$ cat config.mk
export PLATFORM = asap7
export DESIGN_NAME = bcd_seg_scanner
export DESIGN_NICKNAME = d
export VERILOG_FILES = /design/src/rtl/bcd_seg_scanner.sv
export SDC_FILE = /design/constraint.sdc
export NUM_CORES = 1
export LEC_CHECK = 0
export BUFFER_PORTS_ARGS = -buffer_cell BUFx2_ASAP7_75t_R
export CORE_AREA = 1.5 1.5 13.7 13.9
export CORNER = BC
export CTS_BUF_LIST = BUFx2_ASAP7_75t_R
export CTS_CLUSTER_DIAMETER = 40
export DETAILED_ROUTE_END_ITERATION = 7
export DIE_AREA = 0 0 15.2 15.4
export PLACE_DENSITY = 0.42
export REMOVE_ABC_BUFFERS = 1
export SLEW_MARGIN = 20
export SYNTH_ARGS = -nofsm -noshare
export SYNTH_HDL_FRONTEND = slang
export SYNTH_SLANG_ARGS = --single-unit
export TNS_END_PERCENT = 100
$ cat constraint.sdc
# times in ps, capacitances in fF
create_clock -name clk -period 183 [get_ports clk]
set_input_delay 9.15 -clock clk [delete_from_list [all_inputs] [get_ports clk]]
set_output_delay 9.15 -clock clk [all_outputs]
set_load 10 [all_outputs]
$ cat src/rtl/bcd_seg_scanner.sv
// bcd_seg_scanner: drives a 3-digit common-anode seven-segment display from a
// 12-bit BCD word. Digits are time-multiplexed at REFRESH_DIV cycles each.
// A shadow register collects loads, and a new value reaches the display
// register only at the frame wrap, so no frame ever mixes old and new digits.
// Leading-zero blanking is optional and follows blank_en live.
module bcd_seg_scanner #(
    parameter int REFRESH_DIV = 50000
) (
    input  logic        clk,
    input  logic        rst_n,
    input  logic [11:0] bcd_in,
    input  logic        load,
    input  logic        blank_en,
    output logic [6:0]  seg_n,
    output logic [2:0]  an_n,
    output logic        frame_done
);

    localparam int PW = $clog2(REFRESH_DIV);
    localparam logic [PW-1:0] PRESC_LAST = PW'(REFRESH_DIV - 1);

    logic [PW-1:0] prescaler_r;
    logic [1:0]    idx_r;
    logic [11:0]   shadow_r;
    logic [11:0]   disp_r;
    logic          pending_r;

    logic          tick_s;
    logic          wrap_s;
    logic [3:0]    nib_s;
    logic          blank_s;
    logic [6:0]    seg_next_s;

    // Active-high segment pattern {g,f,e,d,c,b,a}; non-BCD codes show a dash.
    function automatic logic [6:0] seg_decode(input logic [3:0] d);
        logic [6:0] p;
        case (d)
            4'd0:    p = 7'h3F;
            4'd1:    p = 7'h06;
            4'd2:    p = 7'h5B;
            4'd3:    p = 7'h4F;
            4'd4:    p = 7'h66;
            4'd5:    p = 7'h6D;
            4'd6:    p = 7'h7D;
            4'd7:    p = 7'h07;
            4'd8:    p = 7'h7F;
            4'd9:    p = 7'h6F;
            default: p = 7'h40;
        endcase
        return p;
    endfunction

    assign tick_s = (prescaler_r == PRESC_LAST);
    assign wrap_s = tick_s && (idx_r == 2'd2);

    // Select the nibble of the lit digit and decide whether it is blanked.
    always_comb begin
        nib_s   = disp_r[3:0];
        blank_s = 1'b0;
        case (idx_r)
            2'd1: begin
                nib_s   = disp_r[7:4];
                blank_s = (disp_r[11:8] == 4'd0) && (disp_r[7:4] == 4'd0);
            end
            2'd2: begin
                nib_s   = disp_r[11:8];
                blank_s = (disp_r[11:8] == 4'd0);
            end
            default: begin
                nib_s   = disp_r[3:0];
                blank_s = 1'b0;
            end
        endcase
        if (blank_en && blank_s) begin
            seg_next_s = 7'h7F;
        end else begin
            seg_next_s = ~seg_decode(nib_s);
        end
    end

    // Prescaler, digit scan, shadow/display transfer and registered outputs.
    always_ff @(posedge clk) begin
        if (!rst_n) begin
            prescaler_r <= '0;
            idx_r       <= 2'd0;
            shadow_r    <= 12'h000;
            disp_r      <= 12'h000;
            pending_r   <= 1'b0;
            seg_n       <= 7'h7F;
            an_n        <= 3'b111;
            frame_done  <= 1'b0;
        end else begin
            if (tick_s) begin
                prescaler_r <= '0;
                idx_r       <= (idx_r == 2'd2) ? 2'd0 : (idx_r + 2'd1);
            end else begin
                prescaler_r <= prescaler_r + PW'(1);
            end

            // Transfer reads the pre-edge shadow, so a coincident load lands next frame.
            if (wrap_s && pending_r) begin
                disp_r <= shadow_r;
            end

            if (load) begin
                shadow_r  <= bcd_in;
                pending_r <= 1'b1;
            end else if (wrap_s) begin
                pending_r <= 1'b0;
            end

            frame_done <= wrap_s;
            seg_n      <= seg_next_s;
            an_n       <= ~(3'b001 << idx_r);
        end
    end

endmodule
# == After elaboration in Yosys (flattened, before gate mapping) ==
# Memories as Yosys holds them, arrays and structs flattened.
# Cells that the tools add are included.
# op_classes
reduce_logical,9
n_mux,6
shifts,1
bitwise_logic,3
eq_ne,3
n_addsub,2
# ops
operator,count
"adder 16 x 1 -> 16 bit, second input constant",1
"equality test 16 bit, second input constant",1
zero test 4 bit,2
one-hot mux 4 bit (2 select lines),1
2-to-1 mux 7 bit,1
NOT 7 bit,1
logical AND 1 bit,4
OR reduction 2 bit,2
NOT 3 bit,1
"left shift 1 x 2 -> 3 bit, first input constant",1
"adder 2 x 1 -> 2 bit, second input constant",1
"equality test 2 x 1 -> 1 bit, second input constant",1
"equality test 2 bit, second input constant",1
2-to-1 mux 1 bit,2
2-to-1 mux 2 bit,1
one-hot mux 1 bit (2 select lines),1
nonzero test 2 bit,1
NOT 1 bit,1
# totals
in_bits,16
out_inout_bits,11
register_bits,54
mem_bits_ro,112
mem_count,1
# memory_table
name,words,width,read_ports,rd_clocked_by_memory_dff,write_ports,line,rtl
(no name shown),16,7,1,0,0,37,case (d)

# == Depth between registers and ports, before layout ==
# Gate-level depths: netlist (run 1).
# logic_depth
depth_word,6
mapped_depth,7

# == Worst setup path after synthesis (run 1) ==
# Ideal clock, no wire load.
# synth_path
path_kind,reg-to-reg
start,register prescaler_r[0]
end,register prescaler_r[15]
stages_incl_launch_ff,6
period_less_slack_ps,211.0
arrival_ps,196.1
required_time_ps,168.1
setup_slack_ps,-28.0
path_cell_list,DFFHQNx1 -> OR5x1 -> OR4x1 -> OR4x1 -> XOR2x2 -> AND2x4
# synth_between
elab_chain_cells,2
# synth_lines
item,line,rtl
"start, declared",22,logic [PW-1:0] prescaler_r;
"start signal, assigned",97,prescaler_r <= prescaler_r + PW'(1);
branches (longest 2 deep; another with adder 16 x 1 -> 16 bit),n/a,
# Several ways; the timed one is not identified.
# A chain may end at the register's enable or synchronous reset.

# == Worst setup path after layout (run 1) ==
# layout_path
start,register prescaler_r[0]
end,register disp_r[4]
# layout_between
elab_chain_cells,3
# layout_lines
item,line,rtl
equality test 16 bit,53,assign tick_s = (prescaler_r == PRESC_LAST);
logical AND 1 bit,54,assign wrap_s = tick_s && (idx_r == 2'd2);
logical AND 1 bit,101,if (wrap_s && pending_r) begin
"end signal, assigned",102,disp_r <= shadow_r;
"end, declared",25,logic [11:0] disp_r;
# Every way passes these cells.

==> results_dict.tcl, run 1 <==
set metrics [dict create \
    route.detailed.vias_per_inst 5.48 \
    grt_use_m2 0.0828 \
    synth-async-reset-ratio 0 \
    outcome "finished, violations left" \
    fin_skew_ps 4.03 \
    grt_pass1_wl_um 1040 \
    time_the_worst_path_needs_with_i_o_delays_and_setup_ps 192 \
    register_area_um2 15.7 \
    crit_chain "OR3x1 -> OR2x2 -> OR5x1 -> BUFx10 -> NAND2x2 -> OA211x2" \
    placementRows 45 \
    antenna_cells 0 \
    hold_crit_path_type "primary input to flip-flop" \
    route.detailed.drc 0 \
    synth.ff_latch_count 54 \
    initial_utilization 0.245 \
    synth_warnings 1 \
    tightestPinTransition_ps 81.9 \
    buffer_ports.inserted 26 \
    syn_inst 286 \
    place_congestion 0.499 \
    rsz_0062_raised_after_global_routing "true" \
    ys.flop_type "DFFHQNx1_ASAP7_75t_R" \
    dieArea_um2 234 \
    count_of_distinct_cell_types_in_the_synthesized_netlist 27 \
    drt_pre_antenna_iters 4 \
    p_switching_mw 0.206 \
    vias_in_the_first_global_route 2370 \
    busiest_layer "M2" \
    total_via_count_in_the_routed_design 2512 \
    max-vdd-ir-drop_uv 3960 \
    tritoncts_num_sinks 54 \
    setup_viol 20 \
    maxCapViolations 0 \
    seq_power_share 0.610 \
    cpMaxStageDelayCell "DFFHQNx1_ASAP7_75t_R" \
    number_of_failing_hold_endpoints_at_the_final_stage 0 \
    hpwl_um 461 \
    global_route.usage.total 0.0334 \
    finish.utilization 0.311 \
    power_per_cell_area_nw_per_um2 16300 \
    setup_ws_ps -8.91 \
    syn_to_final_growth_pct 26.8 \
    combinationalPowerShare 0.102 \
    report.final.slew_viol_count 0 \
    timing.setup.tns_ps -116 \
    critPathRequiredTime_ps 219 \
    finalNetCount 383 \
    post_drt_wl_per_cell_um 1.40 \
    htree_num_levels 2 \
    largest_net_degree_at_the_start_of_global_routing 26 \
    postSynthAreaPerCell_um2 0.127 \
    cts_tree "done" \
    worst_slew_margin_rel 0.744 \
    clk_latency_ps 45 \
    clockPowerShare 0.287 \
    final.hold.worst_slack_ps 4.27 \
    cts.path.max_buffers 2 \
    num-fill-cells 735 \
    gr-usage-m4 0.00946 \
    layout.cells.most_common_list "54 x INVx1_ASAP7_75t_R, 54 x DFFHQNx1_ASAP7_75t_R, 44 x BUFx2_ASAP7_75t_R" \
    routed_wirelength_um 642 \
    multi_input_comb_area_um2 17.0 \
    die_height_um 15.4 \
    placeableCoreArea_um2 148 \
    failed_checks "negative setup slack" \
    crit_buf_inv 1 \
    global_route.usage.m3 0.0580 \
    boundaryPins 27 \
    clkTransAtPathRegs_ps 40 \
    synth.cell_area_um2 36.2 \
    power_switching_share 0.275 \
    drtAntennaViolNets 0 \
    internal_pwr_total_mw 0.543 \
    timing.critical_path.arrival_ps 228 \
    worstSetupStartpointType "flip-flop" \
    cts_buffers 5 \
    setup_cp_type "flip-flop to flip-flop" \
    finalCritPeriodShare 1.05 \
    worst-path-max-fanout 12 \
    placement.setup.worst_slack_ps -11.4 \
    final_layout_size_suffix_gt1_frac 0.435 \
    maxClockFrequency_mhz 5210 \
    critical_path.top_delay_family "simple AND/OR/NAND/NOR gates" \
    root_buffer "BUFx2_ASAP7_75t_R" \
    global_route.overflow_total 0 \
    horizontal_extent_of_the_die_um 15.2 \
    worst_path_largest_cell_delay_ps 47 \
    ys_seq_area_frac 0.435 \
    total_leakage_power_nw 32.5 \
    drt-initial-drc-count 50 \
    p_total_mw 0.750 \
    setup.worst_path.end_class "flip-flop" \
]
## kinds of logic (layout without fill, tap and decap cells)
group	Yosys count	in the layout	synth area share
AOI/OAI and AO/OA	54	54	0.182
xor gates and xnor gates	3	3	0.0133
buffers and inverters	68	150	0.101
DFF	54	54	0.435
and+or+nand+nor	107	107	0.269
## cell type report
type                            count  share of cell area
Clock buffer                        5             0.00794
Clock inverter                      3             0.00667
Inverter                           54              0.0514
Multi-Input combinational cell    164               0.370
Sequential cell                    54               0.343
Tap cell                           90              0.0571
Timing Repair Buffer               88               0.163
## path summary, 6_finish.rpt
path / endpoint / start / slack [ps] / cells after the start
worst max-delay path: disp_r[4] / prescaler_r[0] / -9 / 6
worst min-delay path: shadow_r[8] / rst_n / 4 / 2
worst max register to register: disp_r[4] / prescaler_r[0] / -9 / 6
worst min register to register: disp_r[0] / shadow_r[0] / 51 / 2
## power by group through the flow
stage / registers, mW / clock network [mW] / logic [mW]
after detailed placement: 0.474 / 0 / 0.0708
after CTS: 0.458 / 0.225 / 0.0775
final: 0.458 / 0.215 / 0.0767
after global placement: 0.474 / 0 / 0.0707
after global routing: 0.459 / 0.236 / 0.0809
after floorplan: 0.474 / 0 / 0.0440
## per-layer routing
metal	share of wire	up-vias	wire [µm]
M3	0.43	78	279
M2	0.47	1315	303
M4	0.053	17	34
M1	-	1102	-
M7	0	-	0
M6	0	0	0
M5	0.039	0	25
## synth_stat cells, types with 4 or more instances
master	count	area [µm²]
DFFHQNx1_ASAP7_75t_R	54	15.7
INVx1_ASAP7_75t_R	54	2.36
NAND2x1_ASAP7_75t_R	46	4.02
OA211x2_ASAP7_75t_R	31	3.62
AND3x1_ASAP7_75t_R	17	1.49
OR2x2_ASAP7_75t_R	10	0.875
OR4x1_ASAP7_75t_R	8	0.816
AO21x1_ASAP7_75t_R	7	0.612
BUFx2_ASAP7_75t_R	7	0.510
OR3x1_ASAP7_75t_R	7	0.612
NOR2x1_ASAP7_75t_R	6	0.525
OA21x2_ASAP7_75t_R	6	0.612
AND2x2_ASAP7_75t_R	5	0.437
OR5x1_ASAP7_75t_R	4	0.467
## flip-flops by register name, indices dropped and copies added (netlist names)
name         cells
frame_done       1
an_n             3
prescaler_r     16
idx_r            2
pending_r        1
shadow_r        12
seg_n            7
disp_r          12
## per-stage QoR
step / area, µm² / instances
2_1_floorplan: 34.9 / 272
3_3_place_gp: 43.2 / 428
3_5_place_dp: 43.2 / 428
4_1_cts: 45.2 / 453
5_1_grt: 45.9 / 458
6_report: 45.9 / 458
## what timing repair did
action,CTS,global route
hold buffers,12,0
endpoints found under the hold margin,12,0
setup buffers,4,4
cloned,1,1
pin swaps,13,16
gates resized for setup,0,6
setup endpoints to repair,25,29
Note: power is estimated with default switching activity, not from simulation.
==> run 2, diff against run 1 <==
- ABC_AREA: default -> 1
- CORE_AREA: 1.5 1.5 13.7 13.9 -> 1.5 1.5 14.3 14.5
- DIE_AREA: 0 0 15.2 15.4 -> 0 0 15.8 16
==> results_dict.tcl, run 2 <==
set metrics [dict create \
    setup.worst_path.end_class "flip-flop" \
    combinationalPowerShare 0.133 \
    failed_checks "negative setup slack" \
    largest_reg_flops 16 \
    horizontal_extent_of_the_die_um 15.8 \
    count_of_distinct_cell_types_in_the_synthesized_netlist 29 \
    ys.flop_type "DFFHQNx1_ASAP7_75t_R" \
    global_route.overflow_total 0 \
    postSynthAreaPerCell_um2 0.127 \
    power_per_cell_area_nw_per_um2 15400 \
    maxCapViolations 0 \
    synth.cell_area_um2 40.1 \
    register_area_um2 15.8 \
    timing.critical_path.arrival_ps 224 \
    ys_seq_area_frac 0.392 \
    ys_top_cells_by_area "DFFHQNx1_ASAP7_75t_R 39%, INVx1_ASAP7_75t_R 6.8%, OA21x2_ASAP7_75t_R 6.4%" \
    placement.setup.worst_slack_ps -5.86 \
    crit_buf_inv 2 \
    timing.rr.end "seg_n[4]" \
    worst-path-max-fanout 5 \
    drt-initial-drc-count 20 \
    p_switching_mw 0.236 \
    outcome "finished, violations left" \
    drtAntennaViolNets 0 \
    grt_pass1_wl_um 1150 \
    clockPowerShare 0.292 \
    placed_cells_incl_taps 451 \
    placeableCoreArea_um2 162 \
    setup_viol 5 \
    setup_cp_type "flip-flop to flip-flop" \
    number_of_failing_hold_endpoints_at_the_final_stage 0 \
    area_share_of_the_largest_cell_type_after_synthesis 0.392 \
    critPathRequiredTime_ps 220 \
    power_switching_share 0.297 \
    netlist.top_cell.by_area "DFFHQNx1_ASAP7_75t_R" \
    syn_inst 317 \
    global_route.usage.total 0.0353 \
    largest_registers "prescaler_r x16, disp_r x12, shadow_r x12" \
    worst_slew_margin_rel 0.653 \
    seq_power_share 0.575 \
    time_the_worst_path_needs_with_i_o_delays_and_setup_ps 188 \
    vias_in_the_first_global_route 2525 \
    synth-async-reset-ratio 0 \
    placementRows 47 \
    clk_latency_ps 49 \
    finalCritPeriodShare 1.03 \
    syn_to_final_growth_pct 28.6 \
    total_via_count_in_the_routed_design 2626 \
    worst_path_largest_cell_delay_ps 61 \
    min-delay-start "rst_n" \
    cts_buffers 5 \
    boundaryPins 27 \
    yosys-top-cells-count "62 x INVx1_ASAP7_75t_R, 54 x DFFHQNx1_ASAP7_75t_R, 28 x NAND2x1_ASAP7_75t_R, 27 x NOR2x1_ASAP7_75t_R, 25 x OA21x2_ASAP7_75t_R" \
    cpMaxStageDelayCell "DFFHQNx2_ASAP7_75t_R" \
    cts_tree "done" \
    timing.rr.start "idx_r[0]" \
    r2r_cells 8 \
    critical_path.top_delay_family "simple AND/OR/NAND/NOR gates" \
    worstHoldPathCells 5 \
    final_layout_size_suffix_gt1_frac 0.410 \
    antenna_cells 0 \
    worstSetupStartpointType "flip-flop" \
    hpwl_um 533 \
    tritoncts_num_sinks 54 \
    root_buffer "BUFx2_ASAP7_75t_R" \
    cts.path.max_buffers 2 \
    tightestPinTransition_ps 111 \
    routed_wirelength_um 707 \
    most_common_cell_after_layout_fill_and_taps_aside "BUFx2_ASAP7_75t_R" \
    drt_pre_antenna_iters 3 \
    crit_chain "INVx4 -> NAND2x1 -> NAND2x2 -> NOR2x1 -> NOR2x1 -> INVx1 -> AOI21x1 -> NAND2x1" \
    fin_skew_ps 5.17 \
    reg2reg_setup_slack_ps -5 \
    dieArea_um2 253 \
    total_leakage_power_nw 33.8 \
    internal_pwr_total_mw 0.560 \
    maxClockFrequency_mhz 5320 \
    yosys.cell_count.top_type "INVx1_ASAP7_75t_R" \
    layoutNonFillerInstCount 509 \
    initial_utilization 0.248 \
    route.detailed.vias_per_inst 5.16 \
    layout.cells.most_common_list "72 x BUFx2_ASAP7_75t_R, 59 x INVx1_ASAP7_75t_R, 53 x DFFHQNx1_ASAP7_75t_R" \
    route.detailed.drc 0 \
    htree_num_levels 2 \
    report.final.slew_viol_count 0 \
    finish.utilization 0.319 \
    largest-register "prescaler_r" \
    largest_net_degree_at_the_start_of_global_routing 20 \
    rsz_0062_raised_after_global_routing "true" \
    clkTransAtPathRegs_ps 42 \
    buffer_ports.inserted 26 \
    worst_case_hold_path_end_point "seg_n[0]" \
    max-vdd-ir-drop_uv 3990 \
    place_congestion 0.492 \
    post_drt_wl_per_cell_um 1.39 \
    finalNetCount 430 \
    synth_warnings 1 \
    multi_input_comb_area_um2 20.9 \
    die_height_um 16 \
    synth.ff_latch_count 54 \
    hold_crit_path_type "primary input to flip-flop" \
    setup_ws_ps -4.81 \
    num-fill-cells 801 \
]
## run 2: cell types whose count changed after synthesis, moves of 5 or more
cell / change
INVx1_ASAP7_75t_R: +8
NAND2x1_ASAP7_75t_R: -18
OR3x1_ASAP7_75t_R: -5
OAI21x1_ASAP7_75t_R: +18
NOR2x1_ASAP7_75t_R: +21
NAND3x1_ASAP7_75t_R: +14
OA211x2_ASAP7_75t_R: -31
OR4x1_ASAP7_75t_R: -7
OR2x2_ASAP7_75t_R: -8
AND3x1_ASAP7_75t_R: -8
AOI21x1_ASAP7_75t_R: +17
NOR2x2_ASAP7_75t_R: +5
OA21x2_ASAP7_75t_R: +19
## run 2: cell type report
type                            instances  area share
Clock inverter                          3      0.0110
Inverter                               65      0.0574
Timing Repair Buffer                  101       0.160
Tap cell                               94      0.0531
Sequential cell                        54       0.306
Multi-Input combinational cell        187       0.406
Clock buffer                            5     0.00707
## run 2: power groups by stage
| stage | clock network [mW] | registers (mW) | logic (mW) |
|---|---|---|---|
| CTS | 0.242 | 0.458 | 0.105 |
| global route | 0.253 | 0.459 | 0.111 |
| global placement | 0 | 0.473 | 0.0843 |
| detailed placement | 0 | 0.473 | 0.0843 |
| finish | 0.232 | 0.457 | 0.106 |
| floorplan | 0 | 0.476 | 0.0560 |
## run 2: per-layer routing
metal  global-route usage  share of wire  vias to the layer above  wire, µm
M7                      0              0                        -         0
M6                      0              0                        0         0
M5                 0.0122          0.025                        0        18
M4                 0.0149          0.057                       15        40
M3                 0.0617           0.44                       49       312
M2                 0.0846           0.48                     1372       336
M1                      -              -                     1190         -
## run 2: per-stage QoR
stage / setup TNS (ps) / total power, mW / hold WS (ps) / area, µm²
after floorplan: -315 / 0.532 / 6.69 / 39.1
after global placement: -12.6 / 0.557 / 25.8 / 46.2
after detailed placement: -25.9 / 0.557 / 26.0 / 46.2
after CTS: -10.6 / 0.805 / 0.218 / 50.3
after global routing: -97.4 / 0.823 / 0.585 / 51.6
final: -11.0 / 0.796 / 5.30 / 51.6
## run 2: worst max path at each step
stage                   start         to  slack (ps)  cells after the start
global route         idx_r[0]   seg_n[4]         -11                      9
detailed placement   idx_r[0]   seg_n[4]          -6                      7
finish               idx_r[0]   seg_n[4]          -5                      8
CTS                  idx_r[0]   seg_n[4]          -5                      9
floorplan           pending_r  disp_r[0]         -21                      3
global placement     idx_r[0]   seg_n[6]          -4                      7
## run 2: cell families after synthesis
| group | share of synthesized area |
|---|---|
| DFF | 0.392 |
| adders and majority gates | 0.00327 |
| buffers and inverters | 0.0970 |
| xor gates and xnor gates | 0.0280 |
| AOI/OAI and AO/OA | 0.210 |
| and+or+nand+nor | 0.269 |
## run 2: worst min-delay path, stage by stage
cell	delay [ps]
BUFx2_ASAP7_75t_R	10
BUFx2_ASAP7_75t_R	20
OAI21x1_ASAP7_75t_R	13
INVx1_ASAP7_75t_R	9
OAI21x1_ASAP7_75t_R	6
## run 2: repair_timing
item / in CTS / in global routing
gates cloned: 0 / 1
hold buffers: 41 / 0
setup endpoints to repair: 7 / 35
pin swaps: 2 / 15
setup buffers: 1 / 7
hold endpoints to repair: 20 / 0
gates resized for setup: 4 / 10
==> run 3, diff against run 2 <==
- CORE_AREA: 1.5 1.5 14.3 14.5 -> 1.5 1.5 12.4 12.6
- DIE_AREA: 0 0 15.8 16 -> 0 0 13.9 14.1
- PLACE_DENSITY: 0.42 -> 0.53
==> results_dict.tcl, run 3 (synthesized netlist as in run 2, its figures left out) <==
set metrics [dict create \
    outcome "finished clean" \
    layout.cells.most_common_list "71 x BUFx2_ASAP7_75t_R, 61 x INVx1_ASAP7_75t_R, 53 x DFFHQNx1_ASAP7_75t_R" \
    largest-register "prescaler_r" \
    timing.rr.start "idx_r[0]" \
    cts_buffers 5 \
    worstSetupStartpointType "flip-flop" \
    route.detailed.vias_per_inst 5.26 \
    tritoncts_num_sinks 54 \
    maxCapViolations 0 \
    max-vdd-ir-drop_uv 5850 \
    routed_wirelength_um 643 \
    timing.critical_path.arrival_ps 217 \
    placeableCoreArea_um2 117 \
    root_buffer "BUFx2_ASAP7_75t_R" \
    worst_path_largest_cell_delay_ps 59 \
    drtAntennaViolNets 0 \
    drt_pre_antenna_iters 3 \
    most_common_cell_after_layout_fill_and_taps_aside "BUFx2_ASAP7_75t_R" \
    cts.path.max_buffers 2 \
    die_height_um 14.1 \
    clk_latency_ps 46 \
    crit_path_end "seg_n[3]" \
    cp_num_cells 9 \
    largest_registers "prescaler_r x16, disp_r x12, shadow_r x12" \
    timing.rr.end "seg_n[3]" \
    rsz_0062_raised_after_global_routing "true" \
    total_via_count_in_the_routed_design 2620 \
    worst-path-max-fanout 4 \
    number_of_failing_hold_endpoints_at_the_final_stage 0 \
    final.hold.worst_slack_ps 1.37 \
    initial_utilization 0.342 \
    hold_crit_path_type "primary input to flip-flop" \
    timing.setup.tns_ps 0 \
    final_layout_size_suffix_gt1_frac 0.400 \
    post_drt_wl_per_cell_um 1.29 \
    largest_reg_flops 16 \
    total_leakage_power_nw 33.2 \
    maxClockFrequency_mhz 5500 \
    place_congestion 0.506 \
    critical_path.top_delay_family "flip-flops" \
    route.detailed.drc 0 \
    finish.utilization 0.433 \
    htree_num_levels 2 \
    buffer_ports.inserted 26 \
    placementRows 40 \
    time_the_worst_path_needs_with_i_o_delays_and_setup_ps 182 \
    dieArea_um2 196 \
    r2r_cells 9 \
    report.final.slew_viol_count 0 \
    global_route.usage.total 0.0421 \
    power_per_cell_area_nw_per_um2 15100 \
    cpMaxStageDelayCell "DFFHQNx2_ASAP7_75t_R" \
    cts_tree "done" \
    horizontal_extent_of_the_die_um 13.9 \
    finalCritPeriodShare 0.993 \
    hpwl_um 486 \
    setup.worst_path.end_class "flip-flop" \
    fin_skew_ps 4.63 \
    critPathMostFrequentCell "NAND2x1_ASAP7_75t_R" \
    clkTransAtPathRegs_ps 38 \
    drt-initial-drc-count 31 \
    finalNetCount 433 \
    crit_buf_inv 2 \
    crit_path_start "idx_r[0]" \
    crit_chain "INVx4 -> NOR2x2 -> NOR2x2 -> NAND2x1 -> NAND2x1 -> INVx1 -> AOI21x1 -> NAND2x1 -> OAI21x1" \
    layoutNonFillerInstCount 498 \
    tightestPinTransition_ps 109 \
    boundaryPins 27 \
    setup_cp_type "flip-flop to flip-flop" \
    setup_viol 0 \
    grt_pass1_wl_um 1110 \
    syn_to_final_growth_pct 26.6 \
    largest_net_degree_at_the_start_of_global_routing 20 \
    critPathRequiredTime_ps 218 \
    placed_cells_incl_taps 441 \
    antenna_cells 0 \
    vias_in_the_first_global_route 2619 \
    global_route.overflow_total 0 \
    reg2reg_setup_slack_ps 1 \
    worst_slew_margin_rel 0.661 \
]
run 3: cell types whose count changed in the layout (fill, tap and decap cells not counted), sizes merged:
cell and change:
BUF +4, CKINVDC -1, INV +1, NAND2 -1
run 3: through the flow:
step                      instance area [µm²]  power [mW]  setup WS (ps)
after floorplan                          39.1       0.532          -20.5
after global placement                   46.2       0.556        -0.0242
after detailed placement                 46.2       0.557          -3.02
after CTS                                50.1       0.774         0.0630
after global routing                     50.8       0.791          -8.10
final                                    50.8       0.768           1.22
run 3: tightest hold or removal path: stages:
cell and delay (ps):
BUFx2_ASAP7_75t_R 11, NAND2x1_ASAP7_75t_R 6, OR4x1_ASAP7_75t_R 12, OAI21x1_ASAP7_75t_R 10, INVx1_ASAP7_75t_R 8, OAI21x1_ASAP7_75t_R 5
run 3: worst min-delay path by stage:
stage                     startpoint  depth (start not counted)           end  slack (ps)
after global placement    bcd_in[10]                          2  shadow_r[10]          26
final                       blank_en                          6      seg_n[0]           1
after floorplan                rst_n                          1       an_n[1]           7
after CTS                      rst_n                          4      idx_r[1]           1
after detailed placement   bcd_in[6]                          2   shadow_r[6]          26
after global routing        blank_en                          5      seg_n[6]           1
run 3: power by group:
| part | internal (mW) | switching (mW) |
|---|---|---|
| logic | 0.0513 | 0.0569 |
| registers | 0.453 | 0.00405 |
| clock network | 0.0490 | 0.154 |
run 3: metal layers:
metal,track usage,up-vias,wire [µm]
M4,0.0120,11,31
M6,0,0,0
M5,0.0154,0,19
M1,-,1195,-
M7,0,-,0
M2,0.0944,1357,287
M3,0.0831,57,304
run 3: area by class of cell:
type                    count  area [µm²]
fillers                   606        66.4
flip-flops and latches     54        15.8
repair buffers            105        8.60
well taps                  80        2.33
inverters                  65        2.93
clock buffers               5       0.365
clock inverters             3       0.248
multi-input cells         186        20.5
run 3: timing repair:
action | CTS | global route
pin swaps | 3 | 3
gates cloned | 0 | 1
hold endpoints to repair | 20 | 0
hold buffers | 40 | 0
resized for setup | 1 | 5
setup buffers | 3 | 5
setup endpoints to repair | 18 | 33
